===== config.mk =====
export PLATFORM = ihp-sg13g2
export DESIGN_NAME = alu_sequencer
export DESIGN_NICKNAME = d
export VERILOG_FILES = /design/src/rtl/alu_sequencer.sv
export SDC_FILE = /design/constraint.sdc
export NUM_CORES = 1
export LEC_CHECK = 0
export ABC_AREA = 1
export BUFFER_PORTS_ARGS = -buffer_cell sg13g2_buf_2
export CORE_AREA = 18 18 111 114
export DETAILED_ROUTE_END_ITERATION = 8
export DIE_AREA = 0 0 129 132
export PLACE_DENSITY = 0.79
export SETUP_SLACK_MARGIN = 0.2
export SLEW_MARGIN = 30
export SYNTH_ARGS = -nofsm -noshare
export SYNTH_HDL_FRONTEND = slang
export SYNTH_SLANG_ARGS = --single-unit

===== constraint.sdc =====
create_clock -name clk -period 3 [get_ports clk]
set_input_delay 0.3 -clock clk [delete_from_list [all_inputs] [get_ports clk]]
set_output_delay 0.3 -clock clk [all_outputs]
set_load 0.005 [all_outputs]

===== src/rtl/alu_sequencer.sv =====
// alu_sequencer: multi-cycle command sequencer driving an external n-bit ALU from a small register file
module alu_sequencer #(
  parameter int N = 4,
  parameter int NREG = 4,
  localparam int AW = $clog2(NREG)
) (
  input  logic          clk,
  input  logic          rst_n,
  input  logic          cmd_valid,
  output logic          cmd_ready,
  input  logic [3:0]    cmd_op,
  input  logic [AW-1:0] cmd_rd,
  input  logic [AW-1:0] cmd_ra,
  input  logic [AW-1:0] cmd_rb,
  input  logic          cmd_fin,
  input  logic [N-1:0]  cmd_imm,
  output logic          rsp_valid,
  input  logic          rsp_ready,
  output logic [N-1:0]  rsp_result,
  output logic          rsp_c,
  output logic          rsp_z,
  output logic          rsp_err,
  output logic [N-1:0]  alu_a,
  output logic [N-1:0]  alu_b,
  output logic          alu_flag_in,
  output logic [3:0]    alu_control,
  input  logic [N-1:0]  alu_result,
  input  logic          alu_c,
  input  logic          alu_z
);
  localparam int CW = $clog2(N + 1);
  localparam logic [3:0] OP_ADD = 4'h2;
  localparam logic [3:0] OP_SUB = 4'h6;
  localparam logic [3:0] OP_XOR = 4'h7;
  localparam logic [3:0] OP_SL  = 4'h8;
  localparam logic [3:0] OP_SR  = 4'h9;
  localparam logic [3:0] OP_LDI = 4'hA;
  typedef enum logic [1:0] {S_IDLE, S_EXEC, S_SHIFT, S_RESP} state_t;
  state_t r_state, w_next;
  logic [N-1:0]  r_rf [NREG];
  logic [AW-1:0] r_rd;
  logic [N-1:0]  r_imm;
  logic [CW-1:0] r_cnt;
  logic [N-1:0]  r_res;
  logic          r_c, r_z, r_err, r_rsp_vld;
  logic [N-1:0]  r_alu_a, r_alu_b;
  logic          r_alu_fin;
  logic [3:0]    r_alu_ctl;
  logic          w_accept, w_rsp_done, w_shift, w_illegal, w_shout, w_exec_we, w_exec_c, w_exec_z;
  logic [CW-1:0] w_k;
  logic [N-1:0]  w_exec_res;
  // The ALU operand/control registers double as the captured command: alu_a is opA, later the shift work value
  assign alu_a       = r_alu_a;
  assign alu_b       = r_alu_b;
  assign alu_flag_in = r_alu_fin;
  assign alu_control = r_alu_ctl;
  assign rsp_result  = r_res;
  assign rsp_c       = r_c;
  assign rsp_z       = r_z;
  assign rsp_err     = r_err;
  assign w_accept    = cmd_valid & cmd_ready;
  assign w_rsp_done  = r_rsp_vld & rsp_ready;
  assign w_shift     = (r_alu_ctl == OP_SL) | (r_alu_ctl == OP_SR);
  assign w_illegal   = r_alu_ctl > OP_LDI;
  assign w_k         = (r_alu_b >= N'(N)) ? CW'(N) : r_alu_b[CW-1:0];
  assign w_shout     = (r_alu_ctl == OP_SL) ? r_alu_a[N-1] : r_alu_a[0];
  assign w_exec_res  = w_illegal ? '0 : (r_alu_ctl == OP_LDI) ? r_imm : w_shift ? r_alu_a : alu_result;
  assign w_exec_c    = ((r_alu_ctl == OP_ADD) | (r_alu_ctl == OP_SUB)) & alu_c;
  assign w_exec_z    = w_illegal ? 1'b0 : (r_alu_ctl <= OP_XOR) ? alu_z : ~|w_exec_res;
  assign w_exec_we   = ~w_illegal & ~(w_shift & (w_k != '0));
  // State register
  always_ff @(posedge clk or negedge rst_n) begin
    if (!rst_n) r_state <= S_IDLE;
    else r_state <= w_next;
  end
  // Next-state: a zero-length shift skips SHIFT entirely
  always_comb begin
    w_next = r_state;
    case (r_state)
      S_IDLE:  w_next = w_accept ? S_EXEC : S_IDLE;
      S_EXEC:  w_next = (w_shift && w_k != '0) ? S_SHIFT : S_RESP;
      S_SHIFT: w_next = (r_cnt == CW'(1)) ? S_RESP : S_SHIFT;
      S_RESP:  w_next = w_rsp_done ? S_IDLE : S_RESP;
      default: w_next = S_IDLE;
    endcase
  end
  // Handshake outputs
  always_comb begin
    cmd_ready = r_state == S_IDLE;
    rsp_valid = r_rsp_vld;
  end
  // Datapath: operand capture, execute/shift steps, writeback and response registers
  always_ff @(posedge clk or negedge rst_n) begin
    if (!rst_n) begin
      for (int i = 0; i < NREG; i++) r_rf[i] <= '0;
      r_rd      <= '0;
      r_imm     <= '0;
      r_cnt     <= '0;
      r_res     <= '0;
      r_c       <= 1'b0;
      r_z       <= 1'b0;
      r_err     <= 1'b0;
      r_rsp_vld <= 1'b0;
      r_alu_a   <= '0;
      r_alu_b   <= '0;
      r_alu_fin <= 1'b0;
      r_alu_ctl <= '0;
    end else begin
      r_rsp_vld <= (r_state == S_RESP) & ~w_rsp_done;
      case (r_state)
        S_IDLE: if (w_accept) begin
          r_rd      <= cmd_rd;
          r_imm     <= cmd_imm;
          r_alu_a   <= r_rf[cmd_ra];
          r_alu_b   <= r_rf[cmd_rb];
          r_alu_ctl <= cmd_op;
          r_alu_fin <= cmd_fin;
        end
        S_EXEC: begin
          r_res <= w_exec_res;
          r_c   <= w_exec_c;
          r_z   <= w_exec_z;
          r_err <= w_illegal;
          if (w_exec_we) r_rf[r_rd] <= w_exec_res;
          if (w_shift && w_k != '0) begin
            r_cnt   <= w_k;
            r_alu_b <= N'(1);
          end
        end
        S_SHIFT: begin
          r_alu_a <= alu_result;
          r_c     <= w_shout;
          r_cnt   <= r_cnt - CW'(1);
          if (r_cnt == CW'(1)) begin
            r_res      <= alu_result;
            r_z        <= ~|alu_result;
            r_rf[r_rd] <= alu_result;
          end
        end
        default: ;
      endcase
    end
  end
endmodule

==> results of run 1 <==
-- cell type report --
cell class | instances | area (um^2)
multi-input combinational | 208 | 1920
inverter | 44 | 252
timing repair buffer | 61 | 526
sequential | 48 | 2350
fill | 468 | 3570
clock buffer | 9 | 131
-- report_power, final --
part	switching (W)	total, W	internal, W
Clock	0.000132	0.000242	0.000110
Sequential	0.000121	0.00139	0.00127
Combinational	0.000486	0.000813	0.000326
Total	0.000739	0.00245	0.00171
-- registers in the layout, summed over array words and instances, names as in the netlist, 2 cells and up --
name	flops
r_imm	4
alu_b	4
rsp_result	4
r_rd	2
alu_control	4
alu_a	4
r_rf	16
r_cnt	3
r_state	2
-- metrics by stage --
stage / hold slack, ps / setup WS (ps) / area [um^2] / instances
6_report: 237 / 1620 / 5180 / 370
3_3_place_gp: 285 / 1690 / 5050 / 361
5_1_grt: 223 / 1520 / 5180 / 370
4_1_cts: 231 / 1650 / 5180 / 370
3_5_place_dp: 295 / 1660 / 5050 / 361
2_1_floorplan: 269 / 2000 / 4600 / 308
-- cell usage in the layout (no fill, tap or decap), types with 4 or more instances in the layout --
cell | Yosys | layout
inv_2 | 4 | 4
buf_4 | 0 | 9
mux2_1 | 8 | 8
nor2b_1 | 4 | 4
dfrbpq_1 | 48 | 48
buf_2 | 0 | 46
a22oi_1 | 9 | 9
buf_1 | 7 | 15
nor3_1 | 4 | 4
o21ai_1 | 36 | 36
nand3_1 | 6 | 6
nor2_2 | 6 | 6
a21oi_1 | 34 | 34
nor2_1 | 32 | 32
inv_1 | 39 | 39
nand2_2 | 5 | 5
nand4_1 | 6 | 6
nand2_1 | 47 | 47
-- worst register-to-register path: stages, from the launching register on --
cell      delay (ps)
dfrbpq_1         240
inv_2             60
nor2_2           160
inv_2            110
nor4_2           210
inv_2            110
nand2_2           60
nand2_2          120
nor2_1           120
a21oi_1           70
-- cells by family after synthesis --
group | after synthesis
muxes | 8
buffers and inverters | 52
and+or+nand+nor | 119
DFF | 48
AOI/OAI and AO/OA | 81
-- metal layers --
| metal | vias to the layer above | track usage | routed length [um] |
|---|---|---|---|
| Metal1 | 1179 | - | - |
| Metal2 | 1013 | 0.192 | 4680 |
| Metal3 | 66 | 0.105 | 3600 |
| Metal4 | 0 | 0.00675 | 498 |
| Metal5 | - | 0 | 0 |
-- worst paths after layout --
| kind | start | endpoint | cells past startpoint |
|---|---|---|---|
| max | r_state[1]$_DFF_PN0_ | r_rf[14]$_DFFE_PN0P_ | 9 |
| min | cmd_imm[0] | r_imm[0]$_DFFE_PN0P_ | 3 |
| max reg2reg | r_state[1]$_DFF_PN0_ | r_rf[14]$_DFFE_PN0P_ | 9 |
| min reg2reg | r_imm[3]$_DFFE_PN0P_ | r_imm[3]$_DFFE_PN0P_ | 2 |
| max in group asynchronous | rst_n | r_rf[10]$_DFFE_PN0P_ | 4 |
| min in group asynchronous | rst_n | rsp_valid$_DFF_PN0_ | 1 |
==> impl_metrics.csv, run 1 <==
group,metric,value,unit
run_status,status,"finished, final reports clean",
route,ant_nets,0,
global_routing,groute.usage.overall,0.0736,
sta,fmax,723,MHz
critical_path,cp_data_arrival_time,1490,ps
yosys,syn_nets,333,
yosys,yosys-top-cells-area,"dfrbpq_1, nand2_1, o21ai_1, a21oi_1, nor2_1",
flow_run,maxCapViolations,0,
finish,fin_nets,397,
sta,relSlewSlack,0.851,
global_routing,overflow,0,
yosys,synth_cell_types,25,
pwr,total_leakage_power,250,nW
floorplan,initial_utilization,0.526,
sta,fanout_violations,0,
yosys,synth_seq_area_share,0.511,
critical_path,cpLargestDelayFamily,"simple AND/OR/NAND/NOR gates",
global_routing,antenna_found_initial,0,
cts,clkSlewWorstSetupHoldPaths,50,ps
yosys,post_synth_xor_area_fraction,0,
yosys,netlist_top_cells_count,"dfrbpq_1, nand2_1, inv_1, o21ai_1, a21oi_1",
critical_path,crit_buf_inv,3,
cts,root_buffer,"buf_4",
critical_path,path_max_fanout,8,
cts,clock_latency,240,ps
sta,worst_slew_pin_slew,375,ps
yosys,synth_flop_cell,"dfrbpq_1",
finish,final_core_util,0.592,
yosys,ys_ff_latch,48,
yosys,syn_avg_cell_area,14.9,um^2
pwr,power.density,472,nW/um^2
sta,timing.setup.tns,0,ps
cts,cts_buffer_depth,2,
route,routed_wl,8.77,mm
yosys,muxShareOfSynthArea,0.0315,
cts,cts_buffers,9,
route,via_per_inst,6.10,
sta,maxSlewViolCount,0,
yosys,yosysMostFrequentCell,"dfrbpq_1",
critical_path,path_cells,"inv_2 > nor2_2 > inv_2 > nor4_2 > inv_2 > nand2_2 > nand2_2 > nor2_1 > a21oi_1",
yosys,yosys.area.top_type,"dfrbpq_1",
cts,post-cts-setup-buffers,0,
sta,finalClockSkew,3.99,ps
hold_path,holdCritPathClass,"in2reg",
route,wire_per_inst,23.7,um
cts,ctsResizeCount,0,
cts,cts_htree_levels,3,
critical_path,worstSetupStartpointType,"flip-flop",
placed_design,gp_congestion,0.475,
placed_design,port_buffers,46,
critical_path,cp_common_cell,"inv_2",
floorplan,core_area,8750,um^2
floorplan,tapCellCount,0,
yosys,synth_area,4600,um^2
floorplan,die_h,132,um
pwr,irDropWorstVdd,2.91,mV
cts,clkSinkCount,48,
global_routing,grt_pass1_wl,13.8,mm
critical_path,crit_slowest_cell,"dfrbpq_1",
finish,syn_to_final_growth,12.7,%
yosys,postSynthCellCount,308,
yosys,synth_comb_area_leader,"simple AND/OR/NAND/NOR gates",
sta,setup_viol,0,
floorplan,dieArea,17000,um^2
route,dr.pass1.iters,4,
critical_path,required,3110,ps
route,drcViolationCount,0,
floorplan,io_pins,47,
finish,layout-drive-gt1-share,0.211,
critical_path,timing_worst_setup_path_type,"reg2reg",
yosys,ys_warn_count,1,
sta,hold_viol_final,0,
global_routing,grt_max_degree,9,
floorplan,fp.dieW,129,um
pwr,p_total,0.00245,W
cts,tritoncts,"done",
sta,grt_setup_unrepaired,"false",
global_routing,grt_pass1_vias,2230,
critical_path,cp-end-kind,"flip-flop",
route,drtIter0Drc,201,
critical_path,cp_slowest_stage_delay,240,ps
floorplan,fp-row-count,25,
critical_path,r2r_setup_slack,1620,ps
yosys,yosysTopAreaCellShare,0.511,
yosys,synth_compound_area_frac,0.166,
route,vias,2258,
sta,fin_crit_sh,0.461,
sta,period_needed,1380,ps
finish,num_antenna_cells,0,
yosys,synthSimpleGateAreaFrac,0.221,
placed_design,hpwl,7.19,mm
cts,holdBufCountCts,0,
Note: power is estimated with default switching activity, not from simulation.
==> run 2, diff against run 1 <==
--- a/config.mk
+++ b/config.mk
@@ -7,10 +7,10 @@
 export LEC_CHECK = 0
 export ABC_AREA = 1
 export BUFFER_PORTS_ARGS = -buffer_cell sg13g2_buf_2
-export CORE_AREA = 18 18 111 114
+export CORE_AREA = 18 18 114 117
 export DETAILED_ROUTE_END_ITERATION = 8
-export DIE_AREA = 0 0 129 132
-export PLACE_DENSITY = 0.79
+export DIE_AREA = 0 0 132 135
+export PLACE_DENSITY = 0.78
 export SETUP_SLACK_MARGIN = 0.2
 export SLEW_MARGIN = 30
 export SYNTH_ARGS = -nofsm -noshare
==> constraint.sdc (replaced) <==
create_clock -name clk -period 1.2 [get_ports clk]
set_input_delay 0.12 -clock clk [delete_from_list [all_inputs] [get_ports clk]]
set_output_delay 0.12 -clock clk [all_outputs]
set_load 0.005 [all_outputs]
==> run 2 against run 1 <==
Compared with the run above: worst setup slack lost 1500 ps; sequential cell count is the same; core utilization grew 6.1 points; clock power grew to 2.6 times the previous value; non-clock buffer count grew 65; largest cell class unchanged; largest power group unchanged.
==> impl_metrics.csv, run 2 (synthesis gave the netlist of run 1 again) <==
group,metric,value,unit
critical_path,required,1300,ps
floorplan,die_h,135,um
route,dr.pass1.iters,4,
cts,clkSlewWorstSetupHoldPaths,50,ps
cts,cts_buffer_depth,2,
sta,relSlewSlack,0.904,
critical_path,cp_data_arrival_time,1230,ps
pwr,irDropWorstVdd,8.20,mV
sta,fmax,883,MHz
finish,instances_no_fill,435,
pwr,p_int,0.00469,W
floorplan,initial_utilization,0.510,
critical_path,cpLargestDelayFamily,"buffers and inverters",
finish,mostFrequentLayoutCell,"buf_1",
floorplan,fp.dieW,132,um
route,vias,2643,
critical_path,path_max_fanout,5,
finish,layout-drive-gt1-share,0.326,
critical_path,crit_slowest_cell,"dfrbpq_2",
global_routing,overflow,0,
flow_run,maxCapViolations,0,
route,via_per_inst,6.08,
sta,fanout_violations,0,
floorplan,fp-row-count,25,
critical_path,path_cells,"inv_2 > nand2_2 > buf_1 > buf_1 > nor3_2 > nor2_2 > o21ai_1 > buf_2 > nand2_2 > o21ai_1",
placed_design,place_inst,372,
pwr,power.switching,0.00217,W
cts,clkSinkCount,48,
sta,worst_slew_pin_slew,240,ps
pwr,power.density,1160,nW/um^2
critical_path,crit_buf_inv,4,
finish,fin_nets,462,
global_routing,grt_pass1_vias,2461,
global_routing,antenna_found_initial,0,
pwr,clkPwrFrac,0.091,
cts,root_buffer,"buf_4",
global_routing,grt_max_degree,9,
route,drtIter0Drc,232,
sta,grt_setup_unrepaired,"true",
pwr,power_frac_seq,0.512,
route,routed_wl,10.7,mm
sta,finalClockSkew,6.56,ps
placed_design,gp_congestion,0.471,
critical_path,worstSetupStartpointType,"flip-flop",
critical_path,cp_slowest_stage_delay,210,ps
finish,num_antenna_cells,0,
route,metal3_length,4.31,mm
sta,hold_viol_final,0,
finish,top_register,"r_rf",
floorplan,dieArea,17800,um^2
critical_path,timing_worst_setup_path_type,"reg2reg",
cts,cts_buffers,9,
pwr,total_leakage_power,234,nW
route,metal4_length,716,um
sta,fin_crit_sh,0.943,
cts,cts_htree_levels,3,
sta,period_needed,1130,ps
route,ant_nets,0,
cts,holdBufCountCts,0,
route,wire_per_inst,24.5,um
finish,syn_to_final_growth,28.2,%
global_routing,grt_pass1_wl,15.9,mm
critical_path,cp-end-kind,"flip-flop",
placed_design,port_buffers,46,
placed_design,hpwl,7.37,mm
floorplan,io_pins,47,
sta,setup_viol,0,
cts,clock_latency,230,ps
cts,tritoncts,"done",
finish,largest_reg_flops,16,
sta,maxSlewViolCount,0,
route,drcViolationCount,0,
run_status,status,"finished, final reports clean",
sta,timing.setup.tns,0,ps
pwr,swShare,0.316,
floorplan,core_area,9030,um^2
pwr,comb_power_share,0.397,
route,wl_metal2,5.62,mm
floorplan,tapCellCount,0,
hold_path,holdCritPathClass,"in2reg",
global_routing,groute.usage.overall,0.0803,
critical_path,r2r_setup_slack,70,ps
finish,final_cell_mix,"buf_1, buf_2, nand2_1",
[run 2: layout make-up]
type                            instances  area (um^2)
Clock buffer                            9          131
Fill cell                             463         3130
Sequential cell                        48         2370
Timing Repair Buffer                  126         1090
Multi-Input combinational cell        208         2040
Inverter                               44          270
[run 2: final timing paths]
kind,start,end,depth (start not counted)
setup / recovery,alu_control[2]$_DFFE_PN0P_,r_rf[6]$_DFFE_PN0P_,10
hold / removal,cmd_op[3],alu_control[3]$_DFFE_PN0P_,3
setup reg to reg,alu_control[2]$_DFFE_PN0P_,r_rf[6]$_DFFE_PN0P_,10
hold reg to reg,r_imm[1]$_DFFE_PN0P_,r_imm[1]$_DFFE_PN0P_,2
max in group asynchronous,rst_n,r_state[0]$_DFF_PN0_,3
min in group asynchronous,rst_n,rsp_result[1]$_DFFE_PN0P_,1
[run 2: layer usage]
layer	track usage	vias up	share of wire
Metal4	0.00382	2	0.067
Metal5	0	-	0.00066
Metal2	0.224	1187	0.53
Metal3	0.111	131	0.40
Metal1	-	1323	-
[run 2: tightest hold or removal path: stages]
cell and delay, ps:
buf_2 60, nor2_1 60, a21oi_1 30
[run 2: through the flow]
stage | util | total power [W] | worst slack, ps | hold WS, ps | area [um^2]
6_report | 0.653 | 0.00686 | 68.1 | 60.6 | 5900
5_1_grt | 0.653 | 0.00726 | -12.1 | 55.9 | 5900
4_1_cts | 0.624 | 0.00652 | 111 | 54.0 | 5630
3_5_place_dp | 0.572 | 0.00563 | -52.0 | 287 | 5160
3_3_place_gp | 0.572 | 0.00555 | 38.2 | 285 | 5160
2_1_floorplan | - | 0.00480 | 201 | 217 | 4600
[run 2: power groups by stage]
stage,logic [W],registers [W],clock network (W)
global route,0.00301,0.00357,0.000682
floorplan,0.00136,0.00344,0
finish,0.00272,0.00351,0.000621
global placement,0.00205,0.00350,0
detailed placement,0.00211,0.00352,0
CTS,0.00239,0.00351,0.000626
[run 2: timing repair]
action	4_1_cts	5_1_grt
setup buffers	35	19
gates resized for setup	34	25
setup endpoints to repair	32	37
pin swaps	21	20
==> run 3, diff against run 2 <==
--- a/config.mk
+++ b/config.mk
@@ -10,7 +10,7 @@
 export CORE_AREA = 18 18 114 117
 export DETAILED_ROUTE_END_ITERATION = 8
 export DIE_AREA = 0 0 132 135
-export PLACE_DENSITY = 0.78
+export PLACE_DENSITY = 0.77
 export SETUP_SLACK_MARGIN = 0.2
 export SLEW_MARGIN = 30
 export SYNTH_ARGS = -nofsm -noshare
==> run 3 against run 2 <==
Compared with the run above: core utilization up 0.22 points; sequential share of layout area is 0.10 points lower; clock skew decreased by 1.3 ps; sequential power barely moved; via count decreased by 2.2%; worst setup slack got worse by 32 ps; non-clock buffer count shrank 8; largest power group unchanged; highest routed layer unchanged.
==> impl_metrics.csv, run 3 (synthesis gave the netlist of run 1 again) <==
group,metric,value,unit
global_routing,grt_pass1_vias,2346,
critical_path,cp-end-kind,"flip-flop",
finish,num_antenna_cells,0,
floorplan,initial_utilization,0.510,
critical_path,required,1320,ps
floorplan,io_pins,47,
floorplan,fp.dieW,132,um
finish,top_register,"r_rf",
pwr,irDropWorstVdd,11.2,mV
pwr,power.density,1170,nW/um^2
cts,holdBufCountCts,0,
finish,fin_nets,454,
placed_design,port_buffers,46,
flow_run,maxCapViolations,0,
critical_path,worst-path-stages,8,
route,vias,2585,
floorplan,die_h,135,um
floorplan,tapCellCount,0,
finish,mostFrequentLayoutCell,"buf_2",
hold_path,holdCritPathClass,"in2reg",
pwr,total_leakage_power,227,nW
placed_design,dpl_worst_slack,-15.4,ps
route,ant_nets,0,
critical_path,cp_slowest_stage_delay,200,ps
finish,final_cell_mix,"buf_2, buf_1, dfrbpq_1",
critical_path,cp_data_arrival_time,1280,ps
route,drtIter0Drc,149,
sta,fanout_violations,0,
route,drcViolationCount,0,
sta,hold_viol_final,0,
cts,root_buffer,"buf_4",
critical_path,crit_slowest_cell,"dfrbpq_2",
global_routing,groute.usage.overall,0.0778,
critical_path,cp-startpoint,"alu_b[0]$_DFFE_PN0P_",
critical_path,worstRegToRegCells,8,
finish,stdcell_area,5920,um^2
global_routing,grt_pass1_wl,15.2,mm
finish,layout-drive-gt1-share,0.358,
finish,syn_to_final_growth,28.6,%
cts,clkSlewWorstSetupHoldPaths,50,ps
critical_path,timing_worst_setup_path_type,"reg2reg",
global_routing,antenna_found_initial,0,
sta,finalClockSkew,5.23,ps
route,dr.pass1.iters,4,
finish,largest_reg_flops,16,
critical_path,path_max_fanout,8,
sta,period_needed,1160,ps
cts,cts_buffer_depth,2,
critical_path,cpLargestDelayFamily,"compound AO/OA/AOI/OAI gates",
hold_path,hold-path-cell-count,3,
cts,tritoncts,"done",
sta,grt_setup_unrepaired,"true",
sta,fin_crit_sh,0.970,
hold_path,hold_start,"cmd_imm[2]",
cts,clkSinkCount,48,
placed_design,gp_congestion,0.485,
critical_path,worstSetupStartpointType,"flip-flop",
critical_path,worstReg2RegStart,"alu_b[0]$_DFFE_PN0P_",
sta,worst_slew_pin_slew,213,ps
cts,cts_buffers,9,
floorplan,core_area,9030,um^2
run_status,status,"finished, final reports clean",
sta,setup_viol,0,
cts,cts_htree_levels,3,
placed_design,hpwl,7.36,mm
critical_path,cp_common_cell,"a21oi_2",
route,wire_per_inst,24.7,um
sta,relSlewSlack,0.915,
placed_design,post_dp_cell_area,5140,um^2
route,via_per_inst,6.05,
sta,maxSlewViolCount,0,
global_routing,overflow,0,
critical_path,crit_buf_inv,3,
global_routing,grt_max_degree,9,
sta,setup_slack,35.9,ps
sta,fmax,859,MHz
route,routed_wl,10.6,mm
floorplan,fp-row-count,25,
critical_path,path_cells,"inv_4 > nand4_1 > buf_2 > a21oi_2 > nand2b_2 > a21oi_2 > buf_1 > o21ai_1",
cts,clock_latency,230,ps
finish,nFillCells,476,
floorplan,dieArea,17800,um^2
==> run 3: changes by cell type in the layout (fill, tap and decap cells not counted), moves of 2 or more <==
cell,delta
buf_1,-7
nand2_1,-6
nand2_2,+6
a21oi_1,-3
a21oi_2,+3
buf_8,+3
buf_2,-2
buf_4,-2
nor2_1,-2
nor2_2,+2
==> run 3: worst reg2reg max path, delay by kind of cell, from the launching register on <==
| family | cells | stage delay (ps) |
|---|---|---|
| buffers and inverters | 3 | 280 |
| AOI/OAI and AO/OA | 3 | 350 |
| and+or+nand+nor | 2 | 230 |
| DFF | 1 | 200 |
==> run 3: layout make-up <==
cell class / count / area (um^2) / area share
Sequential cell: 48 / 2370 / 0.400
Timing Repair Buffer: 118 / 1070 / 0.180
Inverter: 44 / 274 / 0.0463
Multi-Input combinational cell: 208 / 2080 / 0.351
Clock buffer: 9 / 131 / 0.0221
==> run 3: timing repair <==
action | 4_1_cts | 5_1_grt
pin swaps | 13 | 22
cloned | 0 | 0
endpoints found under the setup margin | 37 | 37
setup buffers | 25 | 21
resized for setup | 31 | 42
==> run 3: report_power, final <==
part / switching (W) / internal, W
Clock: 0.000348 / 0.000276
Combinational: 0.00152 / 0.00124
Sequential: 0.000309 / 0.00321
Total: 0.00218 / 0.00473
==> run 3: path summary, 6_finish.rpt <==
check | endpoint | slack [ps]
min in group asynchronous | r_rd[0]$_DFFE_PN0P_ | 140
max | r_rf[7]$_DFFE_PN0P_ | 40
max reg2reg | r_rf[7]$_DFFE_PN0P_ | 40
max in group asynchronous | r_cnt[1]$_DFFE_PN0P_ | 670
min | r_imm[2]$_DFFE_PN0P_ | 60
min reg2reg | r_imm[0]$_DFFE_PN0P_ | 310
==> run 3: metrics by stage <==
step / hold slack (ps) / cells / power [W] / TNS, ps / utilization
after floorplan: 217 / 308 / 0.00480 / 0 / -
after global placement: 287 / 372 / 0.00554 / 0 / 0.569
after detailed placement: 293 / 372 / 0.00562 / -99.4 / 0.569
after CTS: 52.6 / 406 / 0.00651 / 0 / 0.617
after global routing: 38.4 / 427 / 0.00734 / -393 / 0.656
final: 63.2 / 427 / 0.00691 / 0 / 0.656
==> run 3: metal layers <==
layer,up-vias,part of all wire,routed length (um),global-route usage
Metal4,4,0.067,713,0.00109
Metal1,1304,-,-,-
Metal2,1172,0.54,5730,0.214
Metal3,105,0.39,4080,0.111
Metal5,-,0.0041,43,0
